**src/rtl/molecule_scheduler.sv**
```systemverilog
// Batch sequencer: captures a challenge bundle and dispatches enabled slices
// lowest-index first to the analysis engine, with a per-slice completion timeout.
module molecule_scheduler #(
  parameter int  SLICE_W    = 256,
  parameter int  NUM_SLICES = 4,
  parameter int  TIMEOUT    = 1024,
  localparam int IDX_W      = $clog2(NUM_SLICES),
  localparam int TMR_W      = $clog2(TIMEOUT)
) (
  input  logic                          clk,
  input  logic                          reset,
  input  logic [SLICE_W*NUM_SLICES-1:0] global_challenges,
  input  logic                          challenge_valid,
  input  logic [NUM_SLICES-1:0]         slice_mask,
  output logic                          challenge_ready,
  output logic [SLICE_W-1:0]            current_molecule,
  output logic                          molecule_valid,
  input  logic                          molecule_ready,
  input  logic                          analysis_done,
  output logic [IDX_W-1:0]              slice_index,
  output logic                          batch_busy,
  output logic                          batch_done,
  output logic [NUM_SLICES-1:0]         timeout_flags
);

  // state  | meaning
  // IDLE   | waiting for a bundle, challenge_ready high
  // SELECT | pick lowest pending slice, or finish when none left
  // ISSUE  | molecule_valid high until the engine accepts
  // WAIT   | wait for analysis_done, bounded by TIMEOUT cycles
  // FINISH | one-cycle batch_done pulse
  typedef enum logic [2:0] {
    S_IDLE, S_SELECT, S_ISSUE, S_WAIT, S_FINISH
  } state_t;

  localparam logic [TMR_W-1:0] TMR_MAX = TMR_W'(TIMEOUT - 1);

  state_t                          state_q, state_d;
  logic [SLICE_W*NUM_SLICES-1:0]   bundle_q;
  logic [NUM_SLICES-1:0]           pending_q;
  logic [TMR_W-1:0]                timer_q;
  logic                            found;
  logic [IDX_W-1:0]                pick_idx;
  logic                            timer_end;

  assign challenge_ready = (state_q == S_IDLE);
  assign batch_busy      = (state_q != S_IDLE);
  assign timer_end       = (timer_q == TMR_MAX);

  // Descending scan so the lowest set bit is the one left standing.
  always_comb begin
    found    = 1'b0;
    pick_idx = '0;
    for (int i = NUM_SLICES - 1; i >= 0; i--) begin
      if (pending_q[i]) begin
        found    = 1'b1;
        pick_idx = IDX_W'(i);
      end
    end
  end

  always_comb begin
    state_d = state_q;
    case (state_q)
      S_IDLE:   if (challenge_valid) state_d = S_SELECT;
      S_SELECT: state_d = found ? S_ISSUE : S_FINISH;
      S_ISSUE:  if (molecule_ready) state_d = S_WAIT;
      S_WAIT:   if (analysis_done || timer_end) state_d = S_SELECT;
      S_FINISH: state_d = S_IDLE;
      default:  state_d = S_IDLE;
    endcase
  end

  always_ff @(posedge clk or negedge reset) begin
    if (!reset) begin
      state_q <= S_IDLE;
    end else begin
      state_q <= state_d;
    end
  end

  always_ff @(posedge clk or negedge reset) begin
    if (!reset) begin
      bundle_q         <= '0;
      pending_q        <= '0;
      timer_q          <= '0;
      current_molecule <= '0;
      slice_index      <= '0;
      molecule_valid   <= 1'b0;
      batch_done       <= 1'b0;
      timeout_flags    <= '0;
    end else begin
      molecule_valid <= (state_d == S_ISSUE);
      batch_done     <= (state_d == S_FINISH);
      case (state_q)
        S_IDLE: begin
          if (challenge_valid) begin
            bundle_q      <= global_challenges;
            pending_q     <= slice_mask;
            timeout_flags <= '0;
          end
        end
        S_SELECT: begin
          if (found) begin
            current_molecule <= bundle_q[pick_idx*SLICE_W +: SLICE_W];
            slice_index      <= pick_idx;
          end
        end
        S_ISSUE: begin
          if (molecule_ready) timer_q <= '0;
        end
        S_WAIT: begin
          // A done arriving on the last timer cycle still counts as success.
          if (analysis_done) begin
            pending_q[slice_index] <= 1'b0;
          end else if (timer_end) begin
            pending_q[slice_index]     <= 1'b0;
            timeout_flags[slice_index] <= 1'b1;
          end else begin
            timer_q <= timer_q + 1'b1;
          end
        end
        default: ;
      endcase
    end
  end

endmodule

```
**config.mk**
```make
export PLATFORM = asap7
export DESIGN_NAME = molecule_scheduler
export DESIGN_NICKNAME = d
export VERILOG_FILES = /design/src/rtl/molecule_scheduler.sv
export SDC_FILE = /design/constraint.sdc
export NUM_CORES = 2
export LEC_CHECK = 0
export ABC_AREA = 0
export ABC_CLOCK_PERIOD_IN_PS = 610
export BUFFER_PORTS_ARGS = -buffer_cell BUFx2_ASAP7_75t_R
export CORE_ASPECT_RATIO = 1.75
export CORE_UTILIZATION = 35
export CORNER = TC
export CTS_BUF_LIST = BUFx8_ASAP7_75t_R BUFx16f_ASAP7_75t_R
export DETAILED_ROUTE_END_ITERATION = 8
export GPL_ROUTABILITY_DRIVEN = 0
export GPL_TIMING_DRIVEN = 0
export PLACE_DENSITY = 0.59
export SLEW_MARGIN = 15
export SYNTH_ARGS = -nofsm -noshare
export SYNTH_HDL_FRONTEND = slang
export SYNTH_SLANG_ARGS = --single-unit
```
**constraint.sdc**
```tcl
# times in ps, capacitances in fF
create_clock -name clk -period 610 [get_ports clk]
set_clock_uncertainty 5 [all_clocks]
set_input_delay 122 -clock clk [delete_from_list [all_inputs] [get_ports clk]]
set_output_delay 122 -clock clk [all_outputs]
set_load 2 [all_outputs]
```
Word level (Yosys, flattened, before mapping) --
Index checks and enable logic that the tools add are counted. Widths: inputs -> output; s select.
Storage, ports and cells: flip-flop bits (word level) 1305, input bits 1033, output and inout bits 266, word-level logic and storage cells 66
Cells by class: add/subtract/negate cells 1, order comparisons 2, equality and inequality tests 12, shifts and indexed selects 1, mux-type cells 27, bitwise gates (word level) 3, reduce and logical (&&, ||, !) cells 11
Operators by type and width (number):
- $shiftx 1024x11->256 | 1
- $mux 10 | 3
- $mux 4 | 6
- $pmux 10 s2 | 1
- $pmux 4 s2 | 2
- $mux 3 | 4
- $pmux 3 s4 | 1
- $add 10x1->10 const B | 1
- $eq 10x10->1 const B | 1
- $ne 2x2->1 const B | 5
- $eq 3x2->1 const B | 3
- $mux 2 | 4
- $reduce_and 4->1 | 2
- $mux 1 | 5
- $and 4x4->4 | 1
- $not 4->4 | 1
- $or 4x4->4 | 1
- $reduce_and 2->1 | 2
- $reduce_bool 2->1 | 2
- $eq 3x1->1 const B | 1
- $eq 3x3->1 const B | 1
- $logic_not 3->1 | 1
- $lt 2x3->1 const B | 1
- $ne 3x3->1 const B | 1
- 6 further kinds | 6

Longest topological paths before layout --
word-level depth 9, gate-level depth with buffers 9, mapped depth without buffers 5

Worst setup path after synthesis --
No wires, ideal clock.
path type input-to-reg, start input challenge_valid, end register bundle_q[397], setup time 18.7 ps, arrival 279.3 ps, data required time 586.3 ps, setup slack 306.9 ps, stages 7, path buffers 5, path through BUFx2 AND2x4 BUFx12f BUFx12f BUFx12f BUFx6f AO21x2
On the way: word-level cells in the longest chain between the ends 1
Ends and longest elaborated chain:
- start, declared | line 13 | input logic challenge_valid,
- $reduce_and 2->1 (no source line)
- end signal, assigned | line 98 | bundle_q <= global_challenges;
- end, declared | line 39 | logic [SLICE_W*NUM_SLICES-1:0] bundle_q;
Every way passes these cells. A chain may end at the register's enable or synchronous reset.

==> summary.md <==
The flow ran to the end, and the final reports show no timing, DRC or antenna violations. TritonCTS built the clock tree. The worst setup path is captured at an async pin.

Average cell area after synthesis: 0.158 µm². From synthesis to final layout, the design area changed by 22.6%. In the post-synthesis netlist, the cell with the most instances is AO21x1.

The H-tree generated during clock tree synthesis spans 3 levels. The number of global-route vias before repair is 62,300. Most prevalent standard cell on the critical path: BUFx24. Row generation in the floorplan step produced 249 rows. The tools report the detailed-route DRC error count as 0. The design draws 14.4 mW. Data on the critical path arrives at its endpoint at 648 ps. In this run the tightest slew margin relative to its limit is 32.0%.

The worst setup path is of the input port to async pin kind. The tools report the source-to-sink clock delay at the later pin of the worst-skew pair as 107 ps. For this run, asynchronously set or reset flops after synthesis account for 100%. The die is 69.4 µm tall. STA classifies the critical path startpoint as an input port. The detailed router finished its first iteration with 1,399 violations. Setup repair after global routing left no endpoint under its margin. The share of the Yosys chip area taken by registers is 54.4%. Hold is met by 19.6 ps. By area the synthesized netlist is led by DFFASRHQNx1 (54%), AO21x1 (14%), NOR2x1 (9.9%), AOI221x1 (5.7%), AND3x1 (5.1%). The post-layout minimum cycle time came out at 536 ps. The utilization after layout came out at 43.1%. The data required time of the worst path was 722 ps; the number of sinks driven by the clock tree was 1,304.

Summed over all layers, the global routing overflow is 0. The post-route netlist has 26.4% of its cells at a drive strength greater than 1. The logs give 0 for the final count of pins violating max slew and 909 µm² for the cell area after technology mapping. For the number of nets in the final layout, the log shows 9,478. No sink is reached through more buffers than the 3 on the longest clock path. The number of antenna diodes in the final layout is 0.

After clock tree synthesis, the repair step resized 0 gates. Entering global routing, the biggest net connects 89 pins. The number of different library cells used by synthesis comes to 32. In the synthesized netlist, the cells that appear most often are AO21x1 (1,504), DFFASRHQNx1 (1,304), NOR2x1 (1,030), AND3x1 (526), INVx1 (278). In the synthesized netlist the dominant register cell turns out to be DFFASRHQNx1. For the number of warnings reported in the yosys synthesis log, the log shows 1.

Max-cap violations in this run came to 0. Dividing the detail-routed via count by the number of cells gives 7.48. The tools report the effective utilization at floorplan as 35.2%. The pre-antenna-repair detailed-routing pass consisted of 6 iterations. DFFASRHQNx1 takes more of the synthesized area than any other cell. The worst path meets setup with 74.1 ps of slack. The first global-routing pass estimated 44,000 µm of wire. The final wirelength is 32,100 µm, and the critical path's largest stage delay is 62 ps. The final route contains 68,200 vias. The largest individual stage delay along the critical path comes from the cell BUFx24.

Prior to clock tree synthesis, the placed netlist has a worst setup slack of 96.1 ps. 1,299 I/O pins were placed. For this design the ratio of total power to cell area is 12,900 nW/µm².

In this run, synthesis produced a sequential element count of 1,304. The number of buffers and inverters on the critical path is 6. Clock-pin slew was measured on the worst setup and hold paths at 18 ps.

The tightest min-delay check is of the input port to async pin type. In this run the standard cell core region covers 2580 µm². The share of synthesized area in the top cell type comes to 54.4%.

The die is 40.5 µm wide. Clock tree synthesis selected as its root buffer the cell BUFx16f. In the global route stage, overall resource usage came out at 13.3%. VDD sags by at most 3270 µV. Along the worst path, the maximum fanout reaches 80. The post-detailed-route count of antenna-violating nets was 0; the number of standard cells after synthesis was 5,759. The number of setup violations in the final report came out at 0. In this run, CTS created clock tree buffers numbering 68. The count of buffers inserted at the top-level ports is 1,296, and the maximum clock frequency is 1.87 GHz.

The post-CTS setup buffer count came out at 0. The number of hold buffers added after CTS was 0. For the leakage component of the power, the log shows 701 nW.

The number of hold-slack violations in the final timing report is 0, and the half-perimeter wire length of the detailed placement result is 25,600 µm. The worst-margin pin slew came out at 218 ps. Dividing the detail-routed wire length by the instance count gives 3.52 µm.

The worst path uses 87.9% of the clock period. The signal on the critical path passes through BUFx8 > BUFx24 > BUFx24 > BUFx24 > BUFx24 > BUFx24. Among cell families on the critical path, the largest total delay comes from buffers and inverters. Die outline area: 2810 µm².
==> flip-flops by register name (all words and copies together) (netlist names) <==
name and cells:
batch_done 1, bundle_q 1024, current_molecule 256, molecule_valid 1
pending_q 4, slice_index 2, state_q 2, timeout_flags 4
timer_q 10
==> stage by stage <==
stage | area [µm²] | cells | TNS [ps]
after floorplan | 966 | 7062 | 0
after global placement | 1080 | 8981 | -2548400
after detailed placement | 1090 | 8998 | 0
after CTS | 1110 | 9118 | 0
after global routing | 1110 | 9118 | 0
final | 1110 | 9118 | 0
==> cells in the final DEF, fill, tap and decap left out, drive strengths merged <==
cell type	instances
AND5	4
OAI21	7
OR5	2
OAI22	1
NOR2	1031
AOI221	256
AND4	4
OA211	4
OR2	1
AO221	3
NAND2	12
DFFASRHQN	1304
OA21	8
OR3	6
AND3	526
BUF	1891
TIEHI	1304
INV	312
CKINVDC	2
OR4	3
AOI21	2
AND2	258
AO21	1554
==> path summary, 6_finish.rpt <==
kind	startpoint	end	slack (ps)	cells after the start
hold reg to reg	bundle_q[576]$_DFFE_PN0P_	current_molecule[64]$_DFFE_PN0P_	59	2
setup / recovery	reset	bundle_q[549]$_DFFE_PN0P_	74	6
min in group clk	global_challenges[482]	bundle_q[482]$_DFFE_PN0P_	27	2
hold / removal	reset	bundle_q[676]$_DFFE_PN0P_	20	1
max in group clk	pending_q[3]$_DFFE_PN0P_	current_molecule[65]$_DFFE_PN0P_	196	8
setup reg to reg	pending_q[3]$_DFFE_PN0P_	current_molecule[65]$_DFFE_PN0P_	196	8
==> final cells by class <==
class | count | area, µm²
fill | 13200 | 1470
sequential | 1304 | 494
multi-input combinational | 3682 | 354
timing repair buffer | 1313 | 102
tie | 1304 | 57.0
buffer | 492 | 48.5
clock buffer | 86 | 25.3
tap | 623 | 18.2
inverter | 280 | 12.3
clock inverter | 34 | 3.13
==> routing by layer <==
| layer | GRT usage [%] | wire, µm | vias up |
|---|---|---|---|
| M7 | 0 | 4 | - |
| M4 | 6.64 | 4430 | 785 |
| M3 | 27.8 | 15800 | 4947 |
| M2 | 27.3 | 10600 | 38900 |
| M1 | - | - | 23500 |
| M5 | 3.23 | 1290 | 18 |
| M6 | 0 | 21 | 6 |
==> logic make-up (layout without fill, tap and decap cells) <==
group,count (synthesis),after routing,synth area share [%]
other,1,1304,0.00481
flip-flops,1304,1304,54.4
buffers and inverters,772,2205,6.68
AND/OR/NAND/NOR,1847,1847,17.8
AO/OA/AOI/OAI,1835,1835,21.1
==> report_power, final <==
group | switching (mW) | internal (mW)
combinational | 3.84 | 3.52
clock | 0.923 | 0.901
sequential | 0.868 | 4.36
total | 5.63 | 8.79
Power figures use the tool's default switching activity.
